==> src/rtl/mem_pkg.sv <==
// Shared constants, state encoding and small helpers for the load/store memory stage.
package mem_pkg;

  localparam logic [2:0] F3_B  = 3'b000;
  localparam logic [2:0] F3_H  = 3'b001;
  localparam logic [2:0] F3_W  = 3'b010;
  localparam logic [2:0] F3_D  = 3'b011;
  localparam logic [2:0] F3_BU = 3'b100;
  localparam logic [2:0] F3_HU = 3'b101;
  localparam logic [2:0] F3_WU = 3'b110;
  localparam logic [2:0] F3_ILL = 3'b111;

  localparam int unsigned WAIT_LIMIT_DEFAULT = 16;

  typedef enum logic [1:0] {
    IDLE   = 2'd0,
    ACCESS = 2'd1,
    RESP   = 2'd2
  } state_e;

  // size encodes 1/2/4/8 bytes as 0/1/2/3
  function automatic logic is_misaligned(input logic [1:0] size, input logic [2:0] off);
    logic mis;
    case (size)
      2'b00:   mis = 1'b0;
      2'b01:   mis = off[0];
      2'b10:   mis = |off[1:0];
      default: mis = |off;
    endcase
    return mis;
  endfunction

  function automatic logic [7:0] store_strb(input logic [1:0] size, input logic [2:0] off);
    logic [7:0] strb;
    case (size)
      2'b00:   strb = 8'h01 << off;
      2'b01:   strb = 8'h03 << off;
      2'b10:   strb = 8'h0F << off;
      default: strb = 8'hFF;
    endcase
    return strb;
  endfunction

endpackage

==> src/rtl/lsu_load_align.sv <==
// Combinational load-data extraction: picks the addressed lane and sign/zero-extends it.
module lsu_load_align
  import mem_pkg::*;
(
  input  logic [63:0] rdata,
  input  logic [2:0]  off,
  input  logic [2:0]  funct3,
  output logic [63:0] load_data
);

  logic [63:0] lane_s;

  // shift the addressed byte lane down to bit 0, then extend per funct3
  always_comb begin
    lane_s    = rdata >> {off, 3'b000};
    load_data = 64'h0;
    case (funct3)
      F3_B:    load_data = {{56{lane_s[7]}},  lane_s[7:0]};
      F3_H:    load_data = {{48{lane_s[15]}}, lane_s[15:0]};
      F3_W:    load_data = {{32{lane_s[31]}}, lane_s[31:0]};
      F3_D:    load_data = lane_s;
      F3_BU:   load_data = {56'h0, lane_s[7:0]};
      F3_HU:   load_data = {48'h0, lane_s[15:0]};
      F3_WU:   load_data = {32'h0, lane_s[31:0]};
      default: load_data = 64'h0;
    endcase
  end

endmodule

==> src/rtl/lsu_mem_stage.sv <==
// Memory-access stage: runs one load or store per accepted start over a req/ack data bus,
// reporting completion, misalignment and bus errors back to the sequencer.
module lsu_mem_stage
  import mem_pkg::*;
#(
  parameter int unsigned WAIT_LIMIT = WAIT_LIMIT_DEFAULT
) (
  input  logic        clk,
  input  logic        rst_n,
  input  logic        start,
  input  logic        mem_read,
  input  logic        mem_write,
  input  logic [2:0]  funct3,
  input  logic [63:0] valE,
  input  logic [63:0] store_data,
  output logic        busy,
  output logic        done,
  output logic [63:0] load_data,
  output logic        misalign,
  output logic        bus_err,
  output logic        dmem_req,
  output logic        dmem_we,
  output logic [63:0] dmem_addr,
  output logic [63:0] dmem_wdata,
  output logic [7:0]  dmem_wstrb,
  input  logic        dmem_ack,
  input  logic [63:0] dmem_rdata
);

  localparam logic [7:0] LIMIT_M1 = 8'(WAIT_LIMIT - 1);

  state_e      state_r;
  logic [7:0]  wait_cnt_r;
  logic [2:0]  off_r;
  logic [2:0]  f3_r;
  logic        is_store_r;

  logic        illegal_s;
  logic        misaligned_s;
  logic [63:0] shifted_wdata_s;
  logic [7:0]  strb_s;
  logic [63:0] align_data_s;

  // decode the incoming request before it is latched
  always_comb begin
    illegal_s       = 1'b0;
    misaligned_s    = 1'b0;
    shifted_wdata_s = store_data << {valE[2:0], 3'b000};
    strb_s          = store_strb(funct3[1:0], valE[2:0]);
    if ((mem_read && mem_write) || (mem_write && funct3[2]) ||
        (mem_read && (funct3 == F3_ILL))) begin
      illegal_s = 1'b1;
    end else begin
      illegal_s = 1'b0;
    end
    misaligned_s = is_misaligned(funct3[1:0], valE[2:0]);
  end

  lsu_load_align u_align (
    .rdata     (dmem_rdata),
    .off       (off_r),
    .funct3    (f3_r),
    .load_data (align_data_s)
  );

  // transaction sequencer; every output is driven from here
  always_ff @(posedge clk or negedge rst_n) begin
    if (!rst_n) begin
      state_r    <= IDLE;
      wait_cnt_r <= 8'd0;
      off_r      <= 3'd0;
      f3_r       <= 3'd0;
      is_store_r <= 1'b0;
      busy       <= 1'b0;
      done       <= 1'b0;
      load_data  <= 64'h0;
      misalign   <= 1'b0;
      bus_err    <= 1'b0;
      dmem_req   <= 1'b0;
      dmem_we    <= 1'b0;
      dmem_addr  <= 64'h0;
      dmem_wdata <= 64'h0;
      dmem_wstrb <= 8'h00;
    end else begin
      case (state_r)
        IDLE: begin
          done <= 1'b0;
          if (start) begin
            off_r      <= valE[2:0];
            f3_r       <= funct3;
            is_store_r <= mem_write;
            wait_cnt_r <= 8'd0;
            misalign   <= 1'b0;
            bus_err    <= 1'b0;
            load_data  <= 64'h0;
            busy       <= 1'b1;
            if (!mem_read && !mem_write) begin
              state_r <= RESP;
              done    <= 1'b1;
            end else if (illegal_s) begin
              bus_err <= 1'b1;
              state_r <= RESP;
              done    <= 1'b1;
            end else if (misaligned_s) begin
              misalign <= 1'b1;
              state_r  <= RESP;
              done     <= 1'b1;
            end else begin
              state_r    <= ACCESS;
              dmem_req   <= 1'b1;
              dmem_we    <= mem_write;
              dmem_addr  <= {valE[63:3], 3'b000};
              dmem_wdata <= mem_write ? shifted_wdata_s : 64'h0;
              dmem_wstrb <= mem_write ? strb_s : 8'h00;
            end
          end else begin
            busy <= 1'b0;
          end
        end
        ACCESS: begin
          if (dmem_ack) begin
            load_data  <= is_store_r ? 64'h0 : align_data_s;
            dmem_req   <= 1'b0;
            dmem_we    <= 1'b0;
            dmem_wstrb <= 8'h00;
            done       <= 1'b1;
            state_r    <= RESP;
          end else if (wait_cnt_r == LIMIT_M1) begin
            load_data  <= 64'h0;
            bus_err    <= 1'b1;
            dmem_req   <= 1'b0;
            dmem_we    <= 1'b0;
            dmem_wstrb <= 8'h00;
            done       <= 1'b1;
            state_r    <= RESP;
          end else begin
            wait_cnt_r <= wait_cnt_r + 8'd1;
          end
        end
        RESP: begin
          done    <= 1'b0;
          busy    <= 1'b0;
          state_r <= IDLE;
        end
        default: begin
          done       <= 1'b0;
          busy       <= 1'b0;
          dmem_req   <= 1'b0;
          dmem_we    <= 1'b0;
          dmem_wstrb <= 8'h00;
          state_r    <= IDLE;
        end
      endcase
    end
  end

endmodule

==> config.mk <==
export PLATFORM = ihp-sg13g2
export DESIGN_NAME = lsu_mem_stage
export DESIGN_NICKNAME = d
export VERILOG_FILES = /design/src/rtl/mem_pkg.sv /design/src/rtl/lsu_load_align.sv /design/src/rtl/lsu_mem_stage.sv
export SDC_FILE = /design/constraint.sdc
export NUM_CORES = 1
export LEC_CHECK = 0
export BUFFER_PORTS_ARGS = -buffer_cell sg13g2_buf_1
export CORE_MARGIN = 18
export CORE_UTILIZATION = 50
export DETAILED_ROUTE_END_ITERATION = 10
export GPL_TIMING_DRIVEN = 0
export HOLD_SLACK_MARGIN = 0.06
export PLACE_DENSITY = 0.78
export SYNTH_ARGS = -nofsm -noshare
export SYNTH_HDL_FRONTEND = slang
export SYNTH_SLANG_ARGS = --single-unit
==> constraint.sdc <==
create_clock -name clk -period 1.87 [get_ports clk]
set_clock_uncertainty 0.05 [all_clocks]
set_input_delay 0.374 -clock clk [delete_from_list [all_inputs] [get_ports clk]]
set_output_delay 0.374 -clock clk [all_outputs]
set_load 0.01 [all_outputs]
Yosys cells after proc, flatten, opt, wreduce, memory -nomap -nowiden
Cells that the tools add are included.
{"block": "word_totals", "register_bits": 220, "in_bits": 201, "out_inout_bits": 206, "wordCells": 123}
{"block": "classes", "add_sub_neg": 1, "eq_ne": 20, "n_shift": 5, "mux": 57, "bitwise_logic": 4, "reduce_logical": 21}
{"op": "64-bit one-hot mux with 7 select lines", "count": 1}
{"op": "64-bit 2-to-1 mux", "count": 5}
{"op": "64-bit one-hot mux with 2 select lines", "count": 1}
{"op": "8-bit 2-to-1 mux", "count": 10}
{"op": "64-bit by 6-bit << shifter with 64-bit output", "count": 1}
{"op": "64-bit by 6-bit >> shifter with 64-bit output", "count": 1}
{"op": "8-bit one-hot mux with 3 select lines", "count": 2}
{"op": "1-bit 2-to-1 mux", "count": 24}
{"op": "8-bit one-hot mux with 2 select lines", "count": 1}
{"op": "2-bit inequality test, second input constant", "count": 7}
{"op": "3-bit equality test, second input constant", "count": 4}
{"op": "2-bit 2-to-1 mux", "count": 6}
{"op": "1-bit one-hot mux with 3 select lines", "count": 3}
{"op": "8-bit by 1-bit adder with 8-bit output, second input constant", "count": 1}
{"op": "8-bit by 4-bit equality test with 1-bit output, second input constant", "count": 1}
{"op": "4-bit AND reduction", "count": 2}
{"op": "1-bit by 3-bit << shifter with 8-bit output, first input constant", "count": 1}
{"op": "2-bit by 3-bit << shifter with 8-bit output, first input constant", "count": 1}
{"op": "4-bit by 3-bit << shifter with 8-bit output, first input constant", "count": 1}
{"op": "3-bit by 2-bit equality test with 1-bit output, second input constant", "count": 2}
{"op": "1-bit one-hot mux with 2 select lines", "count": 3}
{"op": "6-bit AND reduction", "count": 1}
{"op": "5-bit AND reduction", "count": 1}
{"op": "2-bit by 1-bit equality test with 1-bit output, second input constant", "count": 2}
{"op": "other kinds (15)", "count": 26}

Depth between registers and ports, before layout
Gate-level depths: netlist of the first run.
{"block": "depth", "word_depth": 8, "depth_mapped": 9}

Hierarchy
From an unflattened synthesis of the first run, not the netlist that was laid out.
{"block": "hier_totals", "cells_unflattened": 1272, "hier_area_um2": 22862.5}
{"mod": "lsu_mem_stage", "instances": 1, "cells_per_inst": 950, "area_per_inst_um2": 18940.7, "seq_area_each_um2": 10777.5}
{"mod": "lsu_load_align", "instances": 1, "cells_per_inst": 322, "area_per_inst_um2": 3921.8, "seq_area_each_um2": 0.0}

Worst setup path after synthesis of the first run
Ideal clock, no wire load.
{"block": "synth_path", "path_kind": "in2reg", "startpoint": "in funct3[1]", "endpoint": "reg dmem_addr[60]", "arrival_ns": 1.222, "t_required_ns": 1.698, "path_slack_ns": 0.476, "stages": 8, "path_buffers": 4, "cell_sequence": "buf_2 o21ai_1 o21ai_1 nor3_1 buf_2 buf_8 buf_2 mux2_1"}
{"block": "synth_via", "elab_chain_len": 6, "word_cells_on_any_way": 11, "classes_between": "3 x eq/ne; 2 x mux; 2 x bitwise; 4 x reduce/logical"}
{"item": "start, declared", "line_no": "lsu_mem_stage.sv:13", "rtl": "input logic [2:0] funct3,"}
{"item": "3-bit equality test", "line_no": "lsu_mem_stage.sv:51", "rtl": "(mem_read && (funct3 == F3_ILL))) begin"}
{"item": "1-bit logical AND", "line_no": "lsu_mem_stage.sv:51"}
{"item": "1-bit logical OR", "line_no": "lsu_mem_stage.sv:50", "rtl": "if ((mem_read && mem_write) || (mem_write && funct3[2]) ||"}
{"item": "1-bit 2-to-1 mux", "line_no": "lsu_mem_stage.sv:50"}
{"item": "1-bit inverter (no line)"}
{"item": "5-bit AND reduction (no line) *"}
{"item": "end signal, assigned", "line_no": "lsu_mem_stage.sv:112", "rtl": "dmem_addr <= {valE[63:3], 3'b000};"}
{"item": "end, declared", "line_no": "lsu_mem_stage.sv:23", "rtl": "output logic [63:0] dmem_addr,"}
Mark *: on every way between the ends. The rest lies on a longest branch, timed or not.
A chain may end at the register's enable or synchronous reset.

Worst setup path in the final report of the first run
{"block": "layout_path", "startpoint": "reg off_r[1]", "endpoint": "reg load_data[27]"}
{"block": "layout_via", "elab_chain_len": 5}
{"item": "start, declared", "line_no": "lsu_mem_stage.sv:34", "rtl": "logic [2:0] off_r;"}
{"item": "start signal, assigned", "line_no": "lsu_mem_stage.sv:89", "rtl": "off_r <= valE[2:0];"}
{"item": "64-bit by 6-bit >> shifter with 64-bit output", "line_no": "lsu_load_align.sv:15", "rtl": "lane_s = rdata >> {off, 3'b000};"}
{"item": "64-bit one-hot mux with 7 select lines", "line_no": "lsu_load_align.sv:17", "rtl": "case (funct3)"}
{"item": "64-bit 2-to-1 mux", "line_no": "lsu_mem_stage.sv:122", "rtl": "load_data <= is_store_r ? 64'h0 : align_data_s;"}
{"item": "64-bit 2-to-1 mux", "line_no": "lsu_mem_stage.sv:121", "rtl": "if (dmem_ack) begin"}
{"item": "64-bit one-hot mux with 2 select lines", "line_no": "lsu_mem_stage.sv:85", "rtl": "case (state_r)"}
{"item": "end signal, assigned", "line_no": "lsu_mem_stage.sv:122"}
{"item": "end, declared", "line_no": "lsu_mem_stage.sv:18", "rtl": "output logic [63:0] load_data,"}
No other way between the ends.

==> impl_table.tex, run 1 <==
\begin{tabular}{lr}
\hline
Metric & Value \\
\hline
\multicolumn{2}{l}{\textbf{STA}} \\
\quad Fmax achieved & 554.2 MHz \\
\quad Max\_slew headroom & 0.8169 \\
\quad Final critical-path required period & 1.804 ns \\
\quad Setup repair after global routing missed its margin & no \\
\quad Worst slew pin tran & 0.4590 ns \\
\quad Final-report max-slew violation count & 0 \\
\quad Post-route worst setup slack & 0.06574 ns \\
\quad Final Setup Violations & 0 \\
\quad Number of max-fanout violations in the final report & 0 \\
\quad Crit share post-route & 0.9648 \\
\quad Final hold violation count & 0 \\
\multicolumn{2}{l}{\textbf{Logic synthesis}} \\
\quad Post-synth design cell area & 22,560 µm² \\
\quad Simple-gate portion of the synthesized area & 0.1088 \\
\quad Compound-Gate Fraction of Synth Area & 0.1155 \\
\quad Library cells used by synthesis & 35 \\
\quad Warnings from Yosys & 1 \\
\quad Main combinational cell family by area after synthesis & multiplexers \\
\quad Proportion of synthesized area in mux cells & 0.2349 \\
\quad Synthesized-area fraction occupied by xor and xnor cells & 0 \\
\quad Count of state elements after synthesis & 220 \\
\quad Leading post-synthesis cells by cell area & sg13g2\_dfrbpq\_1 (48\%), sg13g2\_mux2\_1 (17\%), sg13g2\_mux4\_1 (6.6\%) \\
\quad Syn avg cell area & 19.02 µm² \\
\quad Number of cells produced by synthesis & 1,186 \\
\quad Area leader, netlist & sg13g2\_dfrbpq\_1 \\
\quad Area share of the leading cell type in the synthesized netlist & 0.4778 \\
\quad Register area share after synthesis & 0.4778 \\
\multicolumn{2}{l}{\textbf{Status}} \\
\quad Status & finished, final reports clean \\
\multicolumn{2}{l}{\textbf{CTS}} \\
\quad TritonCTS clock tree & built \\
\quad Clock slew at reported path FFs & 0.03 ns \\
\quad Clock latency at the later pin of the worst-skew pair & 0.30 ns \\
\quad Clock buffers created by TritonCTS & 33 \\
\quad Number of clock sinks & 220 \\
\quad Level count of the clock H-tree & 2 \\
\quad Clk root buf & sg13g2\_buf\_8 \\
\quad Max clock buf depth & 3 \\
\multicolumn{2}{l}{\textbf{Floorplanning}} \\
\quad Total number of placement rows & 55 \\
\quad I/O pin total & 407 \\
\quad Total core area & 44,110 µm² \\
\quad N\_taps & 0 \\
\quad Die area & 61,720 µm² \\
\quad Height of the chip & 248.4 µm \\
\quad Die width & 248.4 µm \\
\quad Starting density of the core & 0.5115 \\
\multicolumn{2}{l}{\textbf{Setup path}} \\
\quad Crit Path Class & reg2reg \\
\quad Data arrival, critical path & 1.93 ns \\
\quad Crit path launch type & flop \\
\quad Data required time of the critical path & 1.99 ns \\
\quad Worst Setup End Kind & flop \\
\quad Biggest fanout along the worst timing path & 8 \\
\multicolumn{2}{l}{\textbf{Min path}} \\
\quad Min-delay worst type & in2reg \\
\multicolumn{2}{l}{\textbf{Global route}} \\
\quad Global routing usage summed across all routing layers & 0.1365 \\
\quad Pin count of the biggest net entering global routing & 9 \\
\quad Total congestion overflow after global routing & 0 \\
\quad Vias in the first global route & 12,120 \\
\quad Initial antenna violation count & 0 \\
\quad Wire length of the first global-routing pass & 95,630 µm \\
\multicolumn{2}{l}{\textbf{Route}} \\
\quad Routed length on Metal3 & 30,860 µm \\
\quad DRC violations left & 0 \\
\quad Top Layer Used & Metal5 \\
\quad Antenna Violating Nets Remaining & 0 \\
\quad Metal4 Routed Length & 4441 µm \\
\quad Via count normalized by instance count & 6.810 \\
\quad Routed via count & 11,990 \\
\quad Post-DR wirelength/cell & 37.56 µm \\
\quad Metal2 wire length & 30,680 µm \\
\quad Violation count after the first detailed-route iteration & 1,042 \\
\quad Number of iterations in the first detailed-routing pass & 4 \\
\quad Total length of routed wires & 66,140 µm \\
\multicolumn{2}{l}{\textbf{Power}} \\
\quad Internal power & 11.69 mW \\
\quad Share of total power in sequential cells & 0.528 \\
\quad Clock power frac & 0.245 \\
\quad Combinational fraction of design power & 0.226 \\
\quad Total chip power & 15.20 mW \\
\quad Power per Cell Area & 542.8 nW/µm² \\
\quad Net Sw Frac & 0.2313 \\
\quad Max VDD drop & 8.727 mV \\
\quad Leakage power & 1203 nW \\
\quad Switching power summed over all nets & 3.516 mW \\
\multicolumn{2}{l}{\textbf{Cells and area}} \\
\quad Antenna diode count & 0 \\
\quad Ratio of cells with drive above 1 in the final layout & 0.09029 \\
\quad Post-layout util & 0.6351 \\
\quad Area added between synthesis and finish & 24.17\% \\
\quad Number of filler cells placed in the layout & 2,135 \\
\quad Finished Layout Cells & 1,761 \\
\quad Net total in the final layout & 1,963 \\
\multicolumn{2}{l}{\textbf{Job}} \\
\quad Max cap viols & 0 \\
\multicolumn{2}{l}{\textbf{Placement}} \\
\quad Count of input and output buffers & 400 \\
\quad HPWL Detailed & 54,690 µm \\
\quad Post-placement setup slack & -0.4040 ns \\
\quad Number of placed instances with taps included & 1,715 \\
\quad Global placement routability congestion & 0.6148 \\
\hline
\end{tabular}
[through the flow]
step	setup TNS, ns	instance area [µm²]	hold slack [ns]
after detailed placement	-29.86	26400	0.2303
after CTS	0	27920	0.1844
final	0	28010	0.2151
after global placement	-834.35	25480	0.2222
after floorplan	0	22580	0.2321
after global routing	0	28010	0.1799
[cell usage after synthesis, drive strengths merged]
cell type,number
nor3,15
a21o,19
and4,2
nand2b,15
nor2b,20
a22oi,91
a21oi,33
a221oi,8
or3,1
nand2,116
nor2,18
or2,4
dfrbpq,220
mux4,39
nor4,3
buf,111
inv,65
and3,2
o21ai,106
nand3b,3
and2,23
nand3,59
nand4,2
tielo,1
mux2,210
[power by group through the flow]
stage / sequential, mW / clock [mW] / combinational, mW
2_1_floorplan: 8.20 / 0 / 1.78
6_report: 8.03 / 3.73 / 3.44
3_3_place_gp: 8.16 / 0 / 3.19
5_1_grt: 8.10 / 3.91 / 3.67
4_1_cts: 8.03 / 3.75 / 3.40
3_5_place_dp: 8.06 / 0 / 3.36
[metal layers]
metal / GRT usage / up-vias
Metal4: 0.008028 / 27
Metal3: 0.2250 / 649
Metal1: - / 5615
Metal5: 0 / -
Metal2: 0.3237 / 5702
[worst max-delay path: stages, from the launching register on]
cell,delay (ns)
sg13g2_dfrbpq_1,0.23
sg13g2_buf_16,0.10
sg13g2_buf_2,0.12
sg13g2_mux2_2,0.23
sg13g2_mux4_1,0.22
sg13g2_and3_2,0.12
sg13g2_nor2_2,0.19
sg13g2_buf_2,0.15
sg13g2_buf_1,0.17
sg13g2_nand2_1,0.08
[path summary, 6_finish.rpt]
check	slack [ns]	cells after the start	startpoint	endpoint
setup / recovery	0.07	9	off_r[1]	load_data[27]
hold / removal	0.22	2	valE[52]	dmem_addr[52]
setup reg to reg	0.07	9	off_r[1]	load_data[27]
hold reg to reg	0.24	2	dmem_wdata[35]	dmem_wdata[35]
max in group asynchronous	0.49	5	rst_n	dmem_addr[60]
min in group asynchronous	0.62	3	rst_n	load_data[49]
[sequential cells by signal (all words and copies together), names as in the netlist]
register	cells
is_store_r	1
dmem_we	1
dmem_wstrb	8
dmem_wdata	64
misalign	1
busy	1
wait_cnt_r	8
done	1
bus_err	1
f3_r	3
dmem_addr	61
load_data	64
off_r	3
dmem_req	1
state_r	2
[cell usage in the layout (no fill, tap or decap), drive strengths merged, types with 4 or more instances in the layout]
cell type,instances
a21oi,33
nand2b,15
nor2,18
a22oi,91
nor3,15
nand2,116
o21ai,106
a221oi,8
nor2b,20
and2,23
buf,683
a21o,19
or2,4
mux4,39
dfrbpq,220
inv,66
mux2,210
nand3,59
[timing repair]
item | in CTS | in global routing
gates resized for setup | 23 | 17
hold buffers | 0 | 0
setup buffers | 7 | 5
endpoints found under the setup margin | 84 | 73
pin swaps | 2 | 2
[logic make-up after synthesis]
kind of cell / after synthesis
simple gates: 283
compound gates: 257
mux: 249
flops: 220
buf+inv: 176
other cells: 1
[layout make-up]
cell class	instances	area, µm²	share of cell area
plain buffers	111	1069	0.03815
clock buffers	33	1388	0.04955
clock inverters	1	10.89	0.0003886
inverters	65	353.8	0.01263
multi-input cells	789	10380	0.3707
flip-flops and latches	220	10780	0.3848
tie cells	3	21.77	0.0007772
repair buffers	539	4008	0.1431
Power figures use the tool's default switching activity.
==> inputs of run 2 (changes only) <==
--- a/config.mk
+++ b/config.mk
@@ -5,11 +5,10 @@
 export SDC_FILE = /design/constraint.sdc
 export NUM_CORES = 1
 export LEC_CHECK = 0
-export BUFFER_PORTS_ARGS = -buffer_cell sg13g2_buf_1
+export BUFFER_PORTS_ARGS = -buffer_cell sg13g2_buf_2
 export CORE_MARGIN = 18
 export CORE_UTILIZATION = 50
 export DETAILED_ROUTE_END_ITERATION = 10
-export GPL_TIMING_DRIVEN = 0
 export HOLD_SLACK_MARGIN = 0.06
 export PLACE_DENSITY = 0.78
 export SYNTH_ARGS = -nofsm -noshare
==> run 2 against run 1 <==
Die area did not move. Routed wire length fell by 7.9%. Cell area rose by 1.4%. Count of clock-buffer cells in the layout did not move. Sequential power rose by 0.9%. Via count fell by 4.8%. Total power rose by 0.45%. Core utilization rose by 0.88 points. Critical path type unchanged. Clock power fell by 1%. Cell count fell by 2.6%. Global-route usage fell by 1.2 points. Non-clock buffer count fell by 46.
==> impl_table.tex, run 2 (same netlist as run 1, synthesis figures left out) <==
\begin{tabular}{lr}
\hline
Metric & Value \\
\hline
\multicolumn{2}{l}{\textbf{CTS}} \\
\quad TritonCTS clock tree & built \\
\quad Clock latency at the later pin of the worst-skew pair & 0.30 ns (about the same) \\
\quad Number of clock sinks & 220 (unchanged) \\
\quad Max clock buf depth & 3 (unchanged) \\
\quad Level count of the clock H-tree & 2 (unchanged) \\
\quad Clock buffers created by TritonCTS & 33 (unchanged) \\
\quad Post-CTS setup buffer count & 0 (-7) \\
\quad Number of cells upsized or downsized after cts & 0 (-100\%) \\
\quad Quantity of hold-fixing buffers added after cts & 0 (unchanged) \\
\quad Clock slew at reported path FFs & 0.03 ns (about the same) \\
\quad Clk root buf & sg13g2\_buf\_8 \\
\multicolumn{2}{l}{\textbf{STA}} \\
\quad Final-report max-slew violation count & 0 (unchanged) \\
\quad Fmax achieved & 613.0 MHz (+11\%) \\
\quad Setup repair after global routing missed its margin & no \\
\quad Final critical-path required period & 1.631 ns (-0.1730 ns) \\
\quad Final Setup Violations & 0 (unchanged) \\
\quad Max\_slew headroom & 0.8380 (+0.02107) \\
\quad Final hold violation count & 0 (unchanged) \\
\quad Worst slew pin tran & 0.4062 ns (-0.05284 ns) \\
\quad Crit share post-route & 0.8723 (-0.09253) \\
\quad Number of max-fanout violations in the final report & 0 (unchanged) \\
\multicolumn{2}{l}{\textbf{Global route}} \\
\quad Vias in the first global route & 11,350 (-6.3\%) \\
\quad Initial antenna violation count & 0 (unchanged) \\
\quad Global routing usage summed across all routing layers & 0.1242 (-0.01231) \\
\quad Wire length of the first global-routing pass & 87,690 µm (-8.3\%) \\
\quad Pin count of the biggest net entering global routing & 9 (unchanged) \\
\quad Total congestion overflow after global routing & 0 (unchanged) \\
\multicolumn{2}{l}{\textbf{Route}} \\
\quad Total length of routed wires & 60,930 µm (-7.9\%) \\
\quad Violation count after the first detailed-route iteration & 728 (-30\%) \\
\quad Routed length on Metal3 & 28,320 µm (-8.2\%) \\
\quad Antenna Violating Nets Remaining & 0 (unchanged) \\
\quad Metal4 Routed Length & 2685 µm (-40\%) \\
\quad Via count normalized by instance count & 6.654 (-2.3\%) \\
\quad Metal2 wire length & 29,820 µm (-2.8\%) \\
\quad DRC violations left & 0 (unchanged) \\
\quad Post-DR wirelength/cell & 35.53 µm (-5.4\%) \\
\quad Number of iterations in the first detailed-routing pass & 5 (+1) \\
\quad Routed via count & 11,410 (-4.8\%) \\
\multicolumn{2}{l}{\textbf{Floorplanning}} \\
\quad Starting density of the core & 0.5115 (unchanged) \\
\quad N\_taps & 0 (unchanged) \\
\quad Height of the chip & 248.4 µm (unchanged) \\
\quad I/O pin total & 407 (unchanged) \\
\quad Total number of placement rows & 55 (unchanged) \\
\quad Total core area & 44,110 µm² (unchanged) \\
\quad Die width & 248.4 µm (unchanged) \\
\quad Die area & 61,720 µm² (unchanged) \\
\multicolumn{2}{l}{\textbf{Power}} \\
\quad Leakage power & 1214 nW (+0.84\%) \\
\quad Power per Cell Area & 537.7 nW/µm² (-0.93\%) \\
\quad Total chip power & 15.27 mW (+0.45\%) \\
\quad Max VDD drop & 10.63 mV (+22\%) \\
\multicolumn{2}{l}{\textbf{Cells and area}} \\
\quad Total non-filler cell area in the finished layout & 28,400 µm² (+1.4\%) \\
\quad Multi-input gate area & 10,360 µm² (-0.21\%) \\
\quad Registers with the most flip-flops & dmem\_wdata (64), load\_data (64), dmem\_addr (61) \\
\quad Area added between synthesis and finish & 25.89\% \\
\quad Top library cells by usage in the layout, fill and taps aside & sg13g2\_buf\_2 (436), sg13g2\_dfrbpq\_1 (220), sg13g2\_mux2\_1 (209) \\
\quad Sequential cell area in the final layout & 10,780 µm² (about the same) \\
\quad Number of filler cells placed in the layout & 2,070 (-3.0\%) \\
\quad Antenna diode count & 0 (unchanged) \\
\quad Leading cell type in the layout, fill and taps excluded & sg13g2\_buf\_2 \\
\quad Net total in the final layout & 1,917 (-2.3\%) \\
\quad Ratio of cells with drive above 1 in the final layout & 0.3015 (+0.2112) \\
\multicolumn{2}{l}{\textbf{Placement}} \\
\quad Count of input and output buffers & 403 (+0.75\%) \\
\quad Cell area reported after detailed placement & 27,010 µm² (+2.3\%) \\
\quad HPWL Detailed & 50,880 µm (-7.0\%) \\
\quad Global placement routability congestion & 0.6144 (about the same) \\
\multicolumn{2}{l}{\textbf{Setup path}} \\
\quad Longest individual stage delay on the worst path & 0.26 ns (+0.03 ns) \\
\quad CP max stage cell & sg13g2\_nor2b\_1 \\
\quad Crit Path Class & reg2reg \\
\quad Worst path most repeated cell & sg13g2\_nand2\_2 \\
\quad Data arrival, critical path & 1.76 ns (-0.17 ns) \\
\quad Crit path buf inv count & 3 (-1) \\
\quad First element of the critical path & state\_r[0] \\
\quad Data required time of the critical path & 2.00 ns (about the same) \\
\quad Cells along the critical path & nor2b\_1, nand2\_2, o21ai\_1, buf\_2, buf\_8, buf\_1, a22oi\_1, nand2\_2 \\
\quad Crit path launch type & flop \\
\quad Critical path's top delay family & simple AND/OR/NAND/NOR gates \\
\quad Startpoint of the most critical register-to-register path & state\_r[0] \\
\quad Worst Setup End Kind & flop \\
\quad Biggest fanout along the worst timing path & 8 (unchanged) \\
\multicolumn{2}{l}{\textbf{Job}} \\
\quad Max cap viols & 0 (unchanged) \\
\multicolumn{2}{l}{\textbf{Min path}} \\
\quad Min-delay worst type & in2reg \\
\quad Critical hold path startpoint & valE[56] \\
\multicolumn{2}{l}{\textbf{Status}} \\
\quad Status & finished, final reports clean \\
\hline
\end{tabular}
run 2: worst paths after layout:
kind | endpoint | slack (ns) | cells past startpoint
hold reg to reg | bus_err | 0.23 | 2
min in group asynchronous | load_data[38] | 0.41 | 2
hold / removal | dmem_addr[56] | 0.22 | 2
max in group asynchronous | dmem_addr[18] | 0.83 | 4
setup / recovery | load_data[58] | 0.24 | 8
setup reg to reg | load_data[58] | 0.24 | 8
run 2: report_power, final:
part | switching (mW) | total [mW] | internal [mW]
registers | 0.411 | 8.10 | 7.69
clock network | 1.33 | 3.69 | 2.36
logic | 1.67 | 3.48 | 1.81
total | 3.40 | 15.3 | 11.9
run 2: area by class of cell:
cell class	count	share of cell area
clock buffers	33	0.04887
clock inverters	1	0.0003833
inverters	65	0.01246
multi-input cells	789	0.3648
flip-flops and latches	220	0.3794
tie cells	3	0.0007665
repair buffers	604	0.1933
run 2: per-layer routing:
layer	up-vias	GRT usage	part of all wire
Metal1	5528	-	-
Metal3	396	0.2041	0.46
Metal5	-	0.0005607	0.0017
Metal4	6	0.002817	0.044
Metal2	5482	0.2989	0.49
run 2: through the flow:
step / utilization / std cells / TNS (ns) / worst slack, ns / hold slack [ns]
after detailed placement: 0.6123 / 1681 / -0.03190 / -0.01309 / 0.2263
after CTS: 0.6440 / 1715 / 0 / 0.2271 / 0.1875
after global routing: 0.6440 / 1715 / 0 / 0.09433 / 0.1815
final: 0.6440 / 1715 / 0 / 0.2388 / 0.2160
after global placement: 0.6119 / 1679 / 0 / 0.1974 / 0.2236
after floorplan: - / 1188 / 0 / 0.4760 / 0.2321
run 2: worst reg2reg max path: cells and delay by family, from the launching register on:
kind	cells	stage delay (ns)
flops	1	0.21
compound gates	2	0.31
buf+inv	3	0.44
simple gates	3	0.49
